The PDK used here is ASAP7 with modified .lib files: the timing, capacitance and power values were changed, while the .lef, .gds and wire RC files are unchanged. All results below are for the modified .lib, and differ from what the original PDK gives.

==> src/rtl/mem_port_arbiter.sv <==
// Shares one memory port between fetch and mem-stage requesters with a single
// outstanding transaction, fixed data priority and a fetch starvation counter.
module mem_port_arbiter #(
    parameter int unsigned STARVE_LIMIT = 4,
    parameter int unsigned CNT_W        = 4
) (
    input  logic        clk_i,
    input  logic        rstn_i,
    input  logic        if_req_i,
    input  logic [31:0] if_addr_i,
    input  logic        if_flush_i,
    output logic        if_gnt_o,
    output logic        if_rvalid_o,
    output logic [31:0] if_rdata_o,
    input  logic        dm_req_i,
    input  logic [31:0] dm_addr_i,
    input  logic        dm_we_i,
    input  logic [3:0]  dm_be_i,
    input  logic [31:0] dm_wdata_i,
    output logic        dm_gnt_o,
    output logic        dm_rvalid_o,
    output logic [31:0] dm_rdata_o,
    output logic        mem_req_o,
    output logic [31:0] mem_addr_o,
    output logic        mem_we_o,
    output logic [3:0]  mem_be_o,
    output logic [31:0] mem_wdata_o,
    input  logic        mem_gnt_i,
    input  logic        mem_rvalid_i,
    input  logic [31:0] mem_rdata_i,
    output logic        busy_o,
    output logic        err_o
);

    typedef enum logic {IDLE, WAIT_RSP} state_t;
    typedef enum logic {OWN_DM, OWN_IF} owner_t;

    state_t           state, state_next;
    owner_t           owner;
    logic [CNT_W-1:0] starve_cnt;
    logic             drop;
    logic             dm_first, pick_if, pick_dm, issue;

    always_comb begin
        dm_first    = dm_req_i && (starve_cnt < CNT_W'(STARVE_LIMIT));
        pick_if     = if_req_i && !dm_first;
        pick_dm     = dm_req_i && !pick_if;
        // Requests are masked while reset is held so every output reads 0.
        issue       = rstn_i && (state == IDLE) && (if_req_i || dm_req_i);

        state_next  = state;
        mem_req_o   = 1'b0;
        mem_addr_o  = '0;
        mem_we_o    = 1'b0;
        mem_be_o    = '0;
        mem_wdata_o = '0;
        if_gnt_o    = 1'b0;
        dm_gnt_o    = 1'b0;
        if_rvalid_o = 1'b0;
        if_rdata_o  = '0;
        dm_rvalid_o = 1'b0;
        dm_rdata_o  = '0;
        busy_o      = (state == WAIT_RSP);

        if (issue) begin
            mem_req_o = 1'b1;
            if (pick_if) begin
                mem_addr_o = if_addr_i;
                mem_be_o   = '1;
                if_gnt_o   = mem_gnt_i;
            end else begin
                mem_addr_o  = dm_addr_i;
                mem_we_o    = dm_we_i;
                mem_be_o    = dm_be_i;
                mem_wdata_o = dm_wdata_i;
                dm_gnt_o    = mem_gnt_i;
            end
            if (mem_gnt_i) state_next = WAIT_RSP;
        end

        if (state == WAIT_RSP && mem_rvalid_i) begin
            state_next = IDLE;
            if (owner == OWN_DM) begin
                dm_rvalid_o = 1'b1;
                dm_rdata_o  = mem_rdata_i;
            end else if (!drop && !if_flush_i) begin
                if_rvalid_o = 1'b1;
                if_rdata_o  = mem_rdata_i;
            end
        end
    end

    always_ff @(posedge clk_i or negedge rstn_i) begin
        if (!rstn_i) begin
            state      <= IDLE;
            owner      <= OWN_DM;
            starve_cnt <= '0;
            drop       <= 1'b0;
            err_o      <= 1'b0;
        end else begin
            state <= state_next;
            if (state == IDLE) begin
                if (mem_rvalid_i) err_o <= 1'b1;
                if (issue && mem_gnt_i) begin
                    owner <= pick_if ? OWN_IF : OWN_DM;
                    drop  <= pick_if && if_flush_i;
                end
                if (if_gnt_o)
                    starve_cnt <= '0;
                else if (if_req_i && starve_cnt != '1)
                    starve_cnt <= starve_cnt + 1'b1;
            end else if (mem_rvalid_i) begin
                drop <= 1'b0;
            end else if (owner == OWN_IF && if_flush_i) begin
                drop <= 1'b1;
            end
        end
    end

endmodule
==> config.mk <==
export PLATFORM = asap7
export DESIGN_NAME = mem_port_arbiter
export DESIGN_NICKNAME = d
export VERILOG_FILES = /design/src/rtl/mem_port_arbiter.sv
export SDC_FILE = /design/constraint.sdc
export NUM_CORES = 1
export LEC_CHECK = 0
export BC_NLDM_LIB_FILES = /design/modified/asap7sc7p5t_AO_RVT_FF_nldm_211120.lib /design/modified/asap7sc7p5t_INVBUF_RVT_FF_nldm_220122.lib /design/modified/asap7sc7p5t_OA_RVT_FF_nldm_211120.lib /design/modified/asap7sc7p5t_SIMPLE_RVT_FF_nldm_211120.lib /design/modified/asap7sc7p5t_SEQ_RVT_FF_nldm_220123.lib
export BUFFER_PORTS_ARGS = -buffer_cell BUFx2_ASAP7_75t_R
export CAP_MARGIN = 20
export CORE_UTILIZATION = 37
export CORNER = BC
export DETAILED_ROUTE_END_ITERATION = 10
export PLACE_DENSITY = 0.95
export SKIP_CTS_REPAIR_TIMING = 1
export SYNTH_ARGS = -nofsm -noshare
export SYNTH_HDL_FRONTEND = slang
export SYNTH_SLANG_ARGS = --single-unit
==> constraint.sdc <==
# times in ps, capacitances in fF
create_clock -name clk_i -period 480 [get_ports clk_i]
set_clock_uncertainty 20 [all_clocks]
set_input_delay 96 -clock clk_i [delete_from_list [all_inputs] [get_ports clk_i]]
set_output_delay 96 -clock clk_i [all_outputs]
set_load 0.5 [all_outputs]
==> asap7_excerpts/config.mk <==
# Excerpt of asap7/config.mk
# A value set with ?= is a default, which the design's own settings replace.
export DONT_USE_CELLS          = *x1p*_ASAP7* *xp*_ASAP7*
export DONT_USE_CELLS          += SDF* ICG*
export IO_PLACER_H             ?= M4
export IO_PLACER_V             ?= M5
export MIN_ROUTING_LAYER       ?= M2
export MIN_CLK_ROUTING_LAYER   ?= M4
export MAX_ROUTING_LAYER       ?= M7
==> asap7_excerpts/tech.lef <==
# Excerpt of asap7/lef/asap7_tech_1x_201209.lef
LAYER M1
  TYPE ROUTING ;
  DIRECTION VERTICAL ;
  PITCH 0.036 ;
  WIDTH 0.018 ;
END M1
LAYER M2
  TYPE ROUTING ;
  DIRECTION HORIZONTAL ;
  WIDTH 0.018 ;
  PITCH 0.045 0.036 ;
END M2
LAYER M3
  TYPE ROUTING ;
  DIRECTION VERTICAL ;
  PITCH 0.036 ;
  WIDTH 0.018 ;
END M3
LAYER M4
  TYPE ROUTING ;
  DIRECTION HORIZONTAL ;
  PITCH 0.048 ;
  WIDTH 0.024 ;
END M4
LAYER M5
  TYPE ROUTING ;
  DIRECTION VERTICAL ;
  PITCH 0.048 ;
  WIDTH 0.024 ;
END M5
LAYER M6
  TYPE ROUTING ;
  DIRECTION HORIZONTAL ;
  PITCH 0.064 ;
  WIDTH 0.032 ;
END M6
LAYER M7
  TYPE ROUTING ;
  DIRECTION VERTICAL ;
  PITCH 0.064 ;
  WIDTH 0.032 ;
  TYPE ROUTING ;
  DIRECTION VERTICAL ;
END M7
# Excerpt of asap7/lef/asap7sc7p5t_28_R_1x_220121a.lef
SITE asap7sc7p5t
  CLASS CORE ;
  SIZE 0.054 BY 0.270 ;
END asap7sc7p5t
==> asap7_excerpts/setRC.tcl <==
# Excerpt of asap7/setRC.tcl
# kohm/um and fF/um, for estimates until the routed wires are extracted.
set_layer_rc -layer M2 -resistance 4.62311E-02 -capacitance 1.84542E-01
set_layer_rc -layer M3 -resistance 3.63251E-02 -capacitance 1.53955E-01
set_layer_rc -layer M4 -resistance 2.03083E-02 -capacitance 1.89434E-01
set_layer_rc -layer M5 -resistance 1.93005E-02 -capacitance 1.71593E-01
set_layer_rc -layer M6 -resistance 1.18619E-02 -capacitance 1.76146E-01
set_layer_rc -layer M7 -resistance 1.25311E-02 -capacitance 1.47030E-01
set_wire_rc -signal -resistance 3.23151E-02 -capacitance 1.73323E-01
set_wire_rc -clock -resistance 5.13971E-02 -capacitance 1.44549E-01
==> asap7_excerpts/modified/cells.lib <==
/* Modified .lib (not the original ASAP7 values) */
/* Excerpt of the modified library that the flow read. It holds, for a selection of cell families,
   the type with the most instances after synthesis of run 1. Some cells of the worst setup path
   after layout of run 1 are included. Delay tables are given for some arcs of that path, cut to the
   rows and columns near its slews and loads. Further tables are examples, with their first few
   index points only. Units and nominal conditions, the same in each file, are given once. Other
   cells, attributes and tables are omitted. */
/* /design/modified/asap7sc7p5t_AO_RVT_FF_nldm_211120.lib (modified) */
library (asap7sc7p5t_AO_RVT_FF_nldm_211120) {
  delay_model : table_lookup;
  capacitive_load_unit (1,ff);
  leakage_power_unit : "1pW";
  time_unit : "1ps";
  voltage_unit : "1V";
  nom_voltage : 0.77;
  lu_table_template (delay_template_7x7_x1) {
    variable_1 : input_net_transition;
    variable_2 : total_output_net_capacitance;
  }
  power_lut_template (power_template_7x7_x1) {
    variable_1 : input_transition_time;
    variable_2 : total_output_net_capacitance;
  }
  cell (AO21x1_ASAP7_75t_R) {
    area : 0.08748;
    leakage_power () {
      value : 50.8494;
    }
    pin (Y) {
      direction : output;
      function : "(A1 * A2) + (B)";
      timing () {
        related_pin : "A2";
        timing_sense : positive_unate;
        timing_type : combinational;
        cell_rise (delay_template_7x7_x1) {
          index_1 ("40, 80, 160");
          index_2 ("0.72, 1.44");
          values ( \
            "16.2191, 18.2284", \
            "19.3939, 21.4403", \
            "23.3123, 25.5164" \
          );
        }
      }
      internal_power () {
        related_pin : "B";
        when : "(!A1 * !A2)";
        rise_power (power_template_7x7_x1) {
          index_1 ("5, 10, 20");
          index_2 ("0.72, 1.44, 2.88");
          values ( \
            "0.110861, 0.116076, 0.120599", \
            "0.105538, 0.10983, 0.114511", \
            "0.102421, 0.106311, 0.111255" \
          );
        }
      }
    }
    pin (A1) {
      direction : input;
      capacitance : 0.644808;
    }
    pin (A2) {
      direction : input;
      capacitance : 0.65954;
    }
    pin (B) {
      direction : input;
      capacitance : 0.659842;
    }
  }
}
/* /design/modified/asap7sc7p5t_INVBUF_RVT_FF_nldm_220122.lib (modified) */
library (asap7sc7p5t_INVBUF_RVT_FF_nldm_211120) {
  lu_table_template (delay_template_7x7_x1) {
    variable_1 : input_net_transition;
    variable_2 : total_output_net_capacitance;
  }
  cell (BUFx2_ASAP7_75t_R) {
    area : 0.0729;
    leakage_power () {
      value : 36.531;
    }
    pin (Y) {
      direction : output;
      function : "A";
      timing () {
        related_pin : "A";
        timing_sense : positive_unate;
        timing_type : combinational;
        cell_rise (delay_template_7x7_x1) {
          index_1 ("5, 10, 20");
          index_2 ("1.44, 2.88");
          values ( \
            "11.678, 13.7827", \
            "13.0813, 15.1805", \
            "15.568, 17.6542" \
          );
        }
        cell_fall (delay_template_7x7_x1) {
          index_1 ("5, 10");
          index_2 ("1.44, 2.88");
          values ( \
            "12.1895, 14.201", \
            "13.68, 15.693" \
          );
        }
      }
    }
    pin (A) {
      direction : input;
      capacitance : 0.582812;
    }
  }
  cell (BUFx3_ASAP7_75t_R) {
    area : 0.08748;
    pin (Y) {
      direction : output;
      function : "A";
      timing () {
        related_pin : "A";
        timing_sense : positive_unate;
        timing_type : combinational;
        cell_rise (delay_template_7x7_x1) {
          index_1 ("10, 20, 40, 80");
          index_2 ("23.04, 46.08, 92.16");
          values ( \
            "30.2625, 48.8172, 85.8601", \
            "32.7108, 51.2795, 88.318", \
            "36.0894, 54.6681, 91.698", \
            "40.5396, 59.1225, 96.2816" \
          );
        }
        cell_fall (delay_template_7x7_x1) {
          index_1 ("5, 10");
          index_2 ("23.04, 46.08");
          values ( \
            "27.6422, 43.9282", \
            "29.1199, 45.4134" \
          );
        }
      }
    }
    pin (A) {
      direction : input;
      capacitance : 0.700448;
    }
  }
  cell (INVx1_ASAP7_75t_R) {
    area : 0.04374;
    leakage_power () {
      value : 17.6127;
    }
    pin (Y) {
      direction : output;
      function : "!A";
      timing () {
        related_pin : "A";
        timing_sense : negative_unate;
        timing_type : combinational;
        cell_rise (delay_template_7x7_x1) {
          index_1 ("5, 10");
          index_2 ("0.72, 1.44");
          values ( \
            "6.84692, 9.45037", \
            "8.79538, 11.6673" \
          );
        }
      }
    }
    pin (A) {
      direction : input;
      capacitance : 0.50595;
    }
  }
}
/* /design/modified/asap7sc7p5t_OA_RVT_FF_nldm_211120.lib (modified) */
library (asap7sc7p5t_OA_RVT_FF_nldm_211120) {
  lu_table_template (delay_template_7x7_x1) {
    variable_1 : input_net_transition;
    variable_2 : total_output_net_capacitance;
  }
  cell (OA21x2_ASAP7_75t_R) {
    area : 0.10206;
    leakage_power () {
      value : 53.2769;
    }
    pin (Y) {
      direction : output;
      function : "(A1 * B) + (A2 * B)";
      timing () {
        related_pin : "A1";
        timing_sense : positive_unate;
        timing_type : combinational;
        cell_rise (delay_template_7x7_x1) {
          index_1 ("5, 10");
          index_2 ("1.44, 2.88");
          values ( \
            "16.5691, 19.25", \
            "18.1173, 20.7988" \
          );
        }
      }
    }
    pin (A1) {
      direction : input;
      capacitance : 0.426666;
    }
    pin (A2) {
      direction : input;
      capacitance : 0.447458;
    }
    pin (B) {
      direction : input;
      capacitance : 0.439061;
    }
  }
}
/* /design/modified/asap7sc7p5t_SIMPLE_RVT_FF_nldm_211120.lib (modified) */
library (asap7sc7p5t_SIMPLE_RVT_FF_nldm_250407) {
  lu_table_template (delay_template_7x7) {
    variable_1 : input_net_transition;
    variable_2 : total_output_net_capacitance;
  }
  power_lut_template (power_template_7x7) {
    variable_1 : input_transition_time;
    variable_2 : total_output_net_capacitance;
  }
  cell (AND2x2_ASAP7_75t_R) {
    area : 0.08748;
    cell_leakage_power : 51.1781;
    leakage_power () {
      value : 51.1781;
    }
    pin (Y) {
      direction : output;
      function : "(A * B)";
      timing () {
        related_pin : "B";
        timing_sense : positive_unate;
        timing_type : combinational;
        cell_rise (delay_template_7x7) {
          index_1 ("5, 10");
          index_2 ("1.44, 2.88");
          values ( \
            "11.6421, 13.6512", \
            "12.8059, 14.8063" \
          );
        }
      }
      internal_power () {
        related_pin : "B";
        rise_power (power_template_7x7) {
          index_1 ("5, 10, 20");
          index_2 ("1.44, 2.88, 5.76");
          values ( \
            "0.617897, 0.638531, 0.658391", \
            "0.608554, 0.62659, 0.64846", \
            "0.596796, 0.607952, 0.631377" \
          );
        }
      }
    }
    pin (A) {
      direction : input;
      capacitance : 0.554216;
    }
    pin (B) {
      direction : input;
      capacitance : 0.565471;
    }
  }
  cell (NAND2x1_ASAP7_75t_R) {
    area : 0.08748;
    cell_leakage_power : 36.5114;
    leakage_power () {
      value : 36.5114;
    }
    pin (Y) {
      direction : output;
      function : "(!A) + (!B)";
      timing () {
        related_pin : "A";
        timing_sense : negative_unate;
        timing_type : combinational;
        cell_rise (delay_template_7x7) {
          index_1 ("20, 40, 80");
          index_2 ("0.72, 1.44");
          values ( \
            "14.0155, 16.7476", \
            "18.8014, 22.3128", \
            "25.7949, 30.4006" \
          );
        }
      }
    }
    pin (A) {
      direction : input;
      capacitance : 0.776866;
    }
    pin (B) {
      direction : input;
      capacitance : 0.777996;
    }
  }
  cell (NOR2x1_ASAP7_75t_R) {
    area : 0.08748;
    cell_leakage_power : 23.3952;
    leakage_power () {
      value : 23.3952;
    }
    pin (Y) {
      direction : output;
      function : "(!A * !B)";
      timing () {
        related_pin : "A";
        timing_sense : negative_unate;
        timing_type : combinational;
        cell_rise (delay_template_7x7) {
          index_1 ("5, 10");
          index_2 ("0.72, 1.44");
          values ( \
            "8.51189, 10.8817", \
            "10.0408, 12.4863" \
          );
        }
      }
    }
    pin (A) {
      direction : input;
      capacitance : 1.00228;
    }
    pin (B) {
      direction : input;
      capacitance : 1.01585;
    }
  }
  cell (OR2x2_ASAP7_75t_R) {
    area : 0.08748;
    cell_leakage_power : 54.4675;
    leakage_power () {
      value : 54.4675;
    }
    pin (Y) {
      direction : output;
      function : "(A) + (B)";
      timing () {
        related_pin : "A";
        timing_sense : positive_unate;
        timing_type : combinational;
        cell_rise (delay_template_7x7) {
          index_1 ("5, 10");
          index_2 ("1.44, 2.88");
          values ( \
            "10.7128, 12.4793", \
            "11.8833, 13.6452" \
          );
        }
      }
    }
    pin (A) {
      direction : input;
      capacitance : 0.505225;
    }
    pin (B) {
      direction : input;
      capacitance : 0.503397;
    }
  }
  cell (TIEHIx1_ASAP7_75t_R) {
    area : 0.04374;
    cell_leakage_power : 0.397829;
    leakage_power () {
      value : 0.397829;
    }
    pin (H) {
      direction : output;
      function : "1";
    }
  }
}
/* /design/modified/asap7sc7p5t_SEQ_RVT_FF_nldm_220123.lib (modified) */
library (asap7sc7p5t_SEQ_RVT_FF_nldm_220123) {
  lu_table_template (delay_template_7x7) {
    variable_1 : input_net_transition;
    variable_2 : total_output_net_capacitance;
  }
  power_lut_template (passive_power_template_7x1) {
    variable_1 : input_transition_time;
  }
  cell (DFFASRHQNx1_ASAP7_75t_R) {
    area : 0.37908;
    leakage_power () {
      value : 179.231;
    }
    pin (QN) {
      direction : output;
      function : "IQN";
      timing () {
        related_pin : "CLK";
        timing_sense : non_unate;
        timing_type : rising_edge;
        cell_rise (delay_template_7x7) {
          index_1 ("5, 10");
          index_2 ("0.72, 1.44");
          values ( \
            "31.7718, 34.8092", \
            "33.0747, 36.1209" \
          );
        }
      }
    }
    pin (CLK) {
      direction : input;
      capacitance : 0.352206;
      internal_power () {
        when : "(!D * !RESETN * !SETN * !QN)";
        rise_power (passive_power_template_7x1) {
          index_1 ("5, 10, 20");
          values ( \
            "0.411435, 0.405482, 0.399716" \
          );
        }
      }
    }
    pin (D) {
      direction : input;
      capacitance : 0.4364;
    }
    pin (RESETN) {
      direction : input;
      capacitance : 0.562036;
    }
    pin (SETN) {
      direction : input;
      capacitance : 0.815122;
    }
    ff (IQN,IQNN) {
      clear : "!SETN";
      clocked_on : "CLK";
      next_state : "!D";
      preset : "!RESETN";
    }
  }
}
The following results are with the modified .lib, not the original.
# == Use of the excerpt's cells after synthesis of run 1 ==
# synth_cells_by_type
cell_type,count,area_um2
AND2x2,99,8.661
AO21x1,35,3.062
BUFx2,20,1.458
DFFASRHQNx1,8,3.033
OA21x2,5,0.510
BUFx3,5,0.437
NOR2x1,5,0.437
INVx1,5,0.219
NAND2x1,2,0.175
OR2x2,2,0.175
TIEHIx1,1,0.044
types not in the excerpt (13),83,8.092
total,270,26.302

# == Worst setup path after layout of run 1, arc by arc ==
# With extracted wires. A load is pins plus wire; the timer also models wire resistance, so a delay can differ from the table's value at that load.
# layout_path_start
path_type,input to output
input_arrival_ps,96.0
# layout_path_arcs
cell_type,pins,edges,input_wire_delay_ps,input_transition_ps,fanout,output_load_fF,cell_delay_ps,t_out_ps
BUFx2,A to Y,fall to fall,0.0,0.1,2,1.28,10.5,106.5
BUFx3,A to Y,fall to fall,0.1,6.0,36,27.59,26.8,133.4
NAND2x1,A to Y,fall to rise,5.2,51.9,1,0.71,20.8,159.4
BUFx3,A to Y,rise to rise,0.0,21.1,65,49.87,45.8,205.2
AO21x1,A2 to Y,rise to rise,16.4,113.8,1,0.76,21.2,242.8
AND2x2,B to Y,rise to rise,0.1,8.7,1,0.73,11.5,254.3
BUFx2,A to Y,rise to rise,0.1,6.7,1,0.86,11.3,265.7
# layout_path_end
arrival_ps,265.8
required_time_ps,364.0
path_slack_ps,98.2

The following results are with the modified .lib, not the original.
==> qor.csv, run 1 <==
metric;value;unit
M3 Usage GRT;25.2;%
Final Critical Period;382;ps
hold crit path type;flop to flop;
CTS max path bufs;2;
max-cap viol count;0;
kind of critical path;input pin to output pin;
DR vias;3718;
setup ws final;98.2;ps
Synth Register Bits;8;
Avg WL per Cell;2.08;um
ys flop type;DFFASRHQNx1;
CP Data Arrival Time;266;ps
Slew HR;60.9;%
Die X;10.4;um
Pins Over Slew Limit;0;
Tightest Pin Transition;125;ps
Power Dens Cells;7450;nW/um2
status;finished clean;
M4 Use GR;6.54;%
worst vdd ir;1.84;mV
Initial Util;38.8;%
Most Used Layer, Global Route;M2;
final WL;1240;um
Synth Instances;270;
RSZ-0062 raised after global routing;false;
share of the synthesized area in the top cell type;32.9;%
area post-placement;46.8;um2
Synth cell types;24;
Detail Route Antenna Nets;0;
CP startpoint kind;input pin;
Via density;6.25;
FILL cells;384;
port buffer count;279;
Setup TNS;0;ps
Crit Path Max Fanout;65;
GR Util All Layers;13.1;%
Place WS;105;ps
fraction of the yosys area taken by sequential cells;11.5;%
routability cong.;0.588;
vias in the first global route;3422;
data required time of the critical path;364;ps
cell area after synthesis;26.3;um2
Leak;0.0164;uW
Multi-input gate area;20.6;um2
grt total ovfl;0;
CTS root buf;BUFx2;
H-Tree Depth;1;
most area-consuming cells after synthesis;AND2x2 (33%), AND3x1 (22%), AO21x1 (12%), DFFASRHQNx1 (12%), BUFx2 (5.5%);
final hold violation count;0;
Layout area overhead;78.8;%
M2 Use GR;25.7;%
Net count, final;677;
hpwl dp;1070;um
Crit. End Element;output pin;
Synth warnings;1;
endpoints failing setup;0;
drt drc;0;
Fmax;2620;MHz
final hold slack;17.5;ps
die height;10.4;um
DRT Pass-1 Iters;4;
TritonCTS Buffers;3;
clock latency at the later pin of the worst-skew pair;24;ps
die area;109;um2
# placed instances;592;
initial drt markers;152;
Non-Filler Instances;595;
# IOs;280;
pin count of the biggest net entering global routing;66;
Post-synth ARST share;100;%
Mapped Avg Cell Area;0.0974;um2
CTS tree;done;
core area;67.8;um2
share of cells above drive strength 1;74.2;%
cell area after layout;47.0;um2
crit share post-route;79.5;%
Sink Count;8;
ant diodes;0;
register area;3.03;um2
leading area contributor after synthesis;AND2x2;
first-pass GRT wire length;1840;um
row count;30;
clk slew on worst S/H paths;8;ps
-- cell type report --
class                      count  share of cell area (%)
timing repair buffer         283                    44.1
inverter                       6                   0.589
tie                            8                   0.744
multi-input combinational    227                    43.9
tap                           60                    3.72
clock buffer                   3                   0.465
sequential                     8                    6.45
-- stage by stage --
| stage | utilization (%) | total power (uW) |
|---|---|---|
| floorplan | - | 235 |
| global placement | 69.0 | 328 |
| detailed placement | 69.0 | 334 |
| CTS | 69.4 | 351 |
| global route | 69.4 | 365 |
| finish | 69.4 | 350 |
-- layout by cell type, fill, tap and decap left out --
master	instances
AO21x1	35
OA21x2	5
BUFx3	3
OA211x2	1
AO22x1	1
NAND2x1	2
AND4x2	1
INVx2	1
NOR2x1	5
AOI21x1	2
DFFASRHQNx1	8
BUFx2	282
NAND2x2	1
AOI211x1	3
BUFx6f	1
INVx1	5
AND3x1	67
NAND3x2	1
OR2x2	2
OR4x1	1
TIEHIx1	8
AND4x1	1
AND2x2	99
-- report_power, final --
part | internal [uW] | switching (uW) | total, uW
logic | 162 | 109 | 271
clock network | 10.1 | 6.84 | 16.9
registers | 49.0 | 13.1 | 62.1
-- logic make-up (layout without fill, tap and decap cells) --
kind of cell           after synthesis  after routing  share of synthesized area (%)
other                                1              8                          0.166
AO/OA/AOI/OAI                       47             47                           17.4
buffers and inverters               34            292                           9.81
flip-flops                           8              8                           11.5
AND/OR/NAND/NOR                    180            180                           61.1
-- synthesized netlist by cell type (2+ instances only) --
master	count
AND3x1	67
NOR2x1	5
BUFx6f	2
AND2x2	99
INVx1	5
BUFx2	20
OA21x2	5
BUFx3	5
DFFASRHQNx1	8
NAND2x1	2
AOI21x1	2
AOI211x1	3
AO21x1	35
OR2x2	2
-- state kept, by name, indices dropped and copies added (netlist names) --
signal and count:
owner 1, starve_cnt 4, drop 1, busy_o 1, err_o 1
-- path summary, 6_finish.rpt --
path	startpoint	slack [ps]	cells past startpoint	to
worst min-delay path	drop	17	1	drop
worst min register to register	drop	17	1	drop
min in group asynchronous	rstn_i	50	1	starve_cnt[2]
worst max register to register	busy_o	265	4	drop
max in group asynchronous	rstn_i	380	1	drop
worst max-delay path	if_req_i	98	7	mem_addr_o[25]
-- critical path, stage by stage --
cell and delay, ps:
BUFx2 10, BUFx3 27, NAND2x1 21, BUFx3 46, AO21x1 21, AND2x2 12, BUFx2 11
-- per-layer routing --
metal	part of all wire (%)	wire, um
M7	0	0
M6	0	0
M5	11	133
M4	15	187
M3	44	546
M2	30	370
Note: power is estimated with default switching activity, not from simulation.
==> run 2, diff against run 1 <==
- CORE_UTILIZATION: 37 -> 34
- PLACE_DENSITY: 0.95 -> 0.89
- clock period: 480 -> 370 ps (I/O delays scaled with it)
The following results are with the modified .lib, not the original.
==> run 2 against run 1 <==
Net effect:
- combinational power grew 30%
- critical path depth fell by 2
- setup slack got worse by 37 ps
- core utilization shrank 6.9 points
- sequential power grew 29%
- routed wire length fell by 2.8%
- sequential share of layout area hardly changed
- total power is 30% higher
- count of clock-buffer cells in the layout stayed put
- first-iteration DRC count fell by 40%
- final cell count increased by 0.84%
- die area up 7.1%
- critical path type unchanged
- critical endpoint is now mem_addr_o[31]
- largest cell class unchanged
==> qor.csv, run 2 (synthesis gave the netlist of run 1 again) <==
metric;value;unit;change
vias in the first global route;3533;;+3.2%
Detail Route Antenna Nets;0;;unchanged
most flop-heavy register;starve_cnt;;
hold crit path type;flop to flop;;
ant diodes;0;;unchanged
Crit. End Element;output pin;;
Avg WL per Cell;2.01;um;-3.6%
Initial Util;34.8;%;-4.0 points
Hold Path Depth;1;;unchanged
final WL;1200;um;-2.8%
most frequent cells in the layout;BUFx2 (282), AND2x2 (99), AND3x1 (67), AO21x1 (35);;
max reg flops;4;;unchanged
Final Critical Period;309;ps;
CTS max path bufs;2;;unchanged
Power Dens Cells;9620;nW/um2;+29%
max-cap viol count;0;;unchanged
row count;32;;+6.7%
first-pass GRT wire length;1750;um;-4.9%
die area;117;um2;+7.1%
die height;10.8;um;+3.5%
DRT Pass-1 Iters;4;;unchanged
grt total ovfl;0;;unchanged
routability cong.;0.577;;-1.9%
GR Util All Layers;11.8;%;-1.4 points
DR vias;3703;;-0.40%
RSZ-0062 raised after global routing;false;;
Slew HR;63.4;%;+2.5 points
kind of critical path;input pin to output pin;;
core area;75.6;um2;+11%
drt drc;0;;unchanged
TritonCTS Buffers;3;;unchanged
Sink Count;8;;unchanged
# IOs;280;;unchanged
RR Startpoint;busy_o;;
reg2reg path depth;5;;+1
data required time of the critical path;276;ps;-88 ps
Fmax;3240;MHz;
most common cell after layout, fill and taps aside;BUFx2;;
total chip power;454;uW;+30%
CP Data Arrival Time;215;ps;-51 ps
Pins Over Slew Limit;0;;unchanged
CP startpoint kind;input pin;;
clock latency at the later pin of the worst-skew pair;24;ps;about the same
hpwl dp;1050;um;-1.9%
Net count, final;678;;+0.15%
Setup TNS;0;ps;unchanged
pin count of the biggest net entering global routing;72;;+9.1%
Via density;6.17;;-1.2%
endpoints failing setup;0;;unchanged
hold_sp;drop;;
clk slew on worst S/H paths;8;ps;about the same
CTS tree;done;;
Crit Path Max Fanout;71;;+9.2%
initial drt markers;91;;-40%
Layout area overhead;79.5;%;
status;finished clean;;
CTS root buf;BUFx2;;
port buffer count;279;;unchanged
crit share post-route;83.5;%;
worst vdd ir;2.58;mV;+40%
H-Tree Depth;1;;unchanged
Tightest Pin Transition;117;ps;-8.11 ps
crit path launch;rstn_i;;
Die X;10.8;um;+3.5%
Leak;0.0164;uW;+0.20%
share of cells above drive strength 1;74.3;%;about the same
final hold violation count;0;;unchanged
run 2: changes by cell type in the layout (fill, tap and decap cells not counted), sizes merged:
cell  delta
BUF      +1
run 2: cell type report:
type / count / area [um2]
Fill cell: 435 / 28.4
Timing Repair Buffer: 284 / 20.8
Multi-Input combinational cell: 227 / 20.6
Sequential cell: 8 / 3.03
Tap cell: 64 / 1.87
Tie cell: 8 / 0.350
Inverter: 6 / 0.277
Clock buffer: 3 / 0.219
run 2: power by group:
part | internal (uW) | switching (uW) | total, uW | leakage [uW]
Clock | 13.0 | 8.75 | 21.8 | 0.0000548
Sequential | 63.6 | 16.7 | 80.3 | 0.000873
Combinational | 211 | 141 | 352 | 0.0155
Total | 288 | 166 | 454 | 0.0164
run 2: critical path, cell delays in order:
cell     delay, ps
BUFx2           17
OA211x2         32
BUFx6f          18
AND2x2          28
BUFx2           12
run 2: worst paths after layout:
check / end / slack (ps)
min reg2reg: drop / 16
min in group asynchronous: starve_cnt[3] / 28
max: mem_addr_o[31] / 61
max in group asynchronous: drop / 292
min: drop / 16
max reg2reg: drop / 183
run 2: stage by stage:
step | area [um2] | hold slack (ps) | setup slack, ps | instances | util [%]
5_1_grt | 47.2 | 19.5 | 66.8 | 600 | 62.5
6_report | 47.2 | 16.2 | 61.0 | 600 | 62.5
3_3_place_gp | 47.0 | 16.0 | 77.0 | 597 | 62.2
2_1_floorplan | 26.6 | 14.4 | 114 | 277 | -
4_1_cts | 47.2 | 16.5 | 73.3 | 600 | 62.5
3_5_place_dp | 47.0 | 16.4 | 73.7 | 597 | 62.2
run 2: routing by layer:
layer  part of all wire, %  track usage (%)  up-vias  wire [um]
M5                      11             5.81        0        132
M6                       0                0        0          0
M7                       0                0        -          0
M3                      45             24.0      383        538
M1                       -                -     1424          -
M2                      27             21.7     1729        328
M4                      17             5.99      167        204
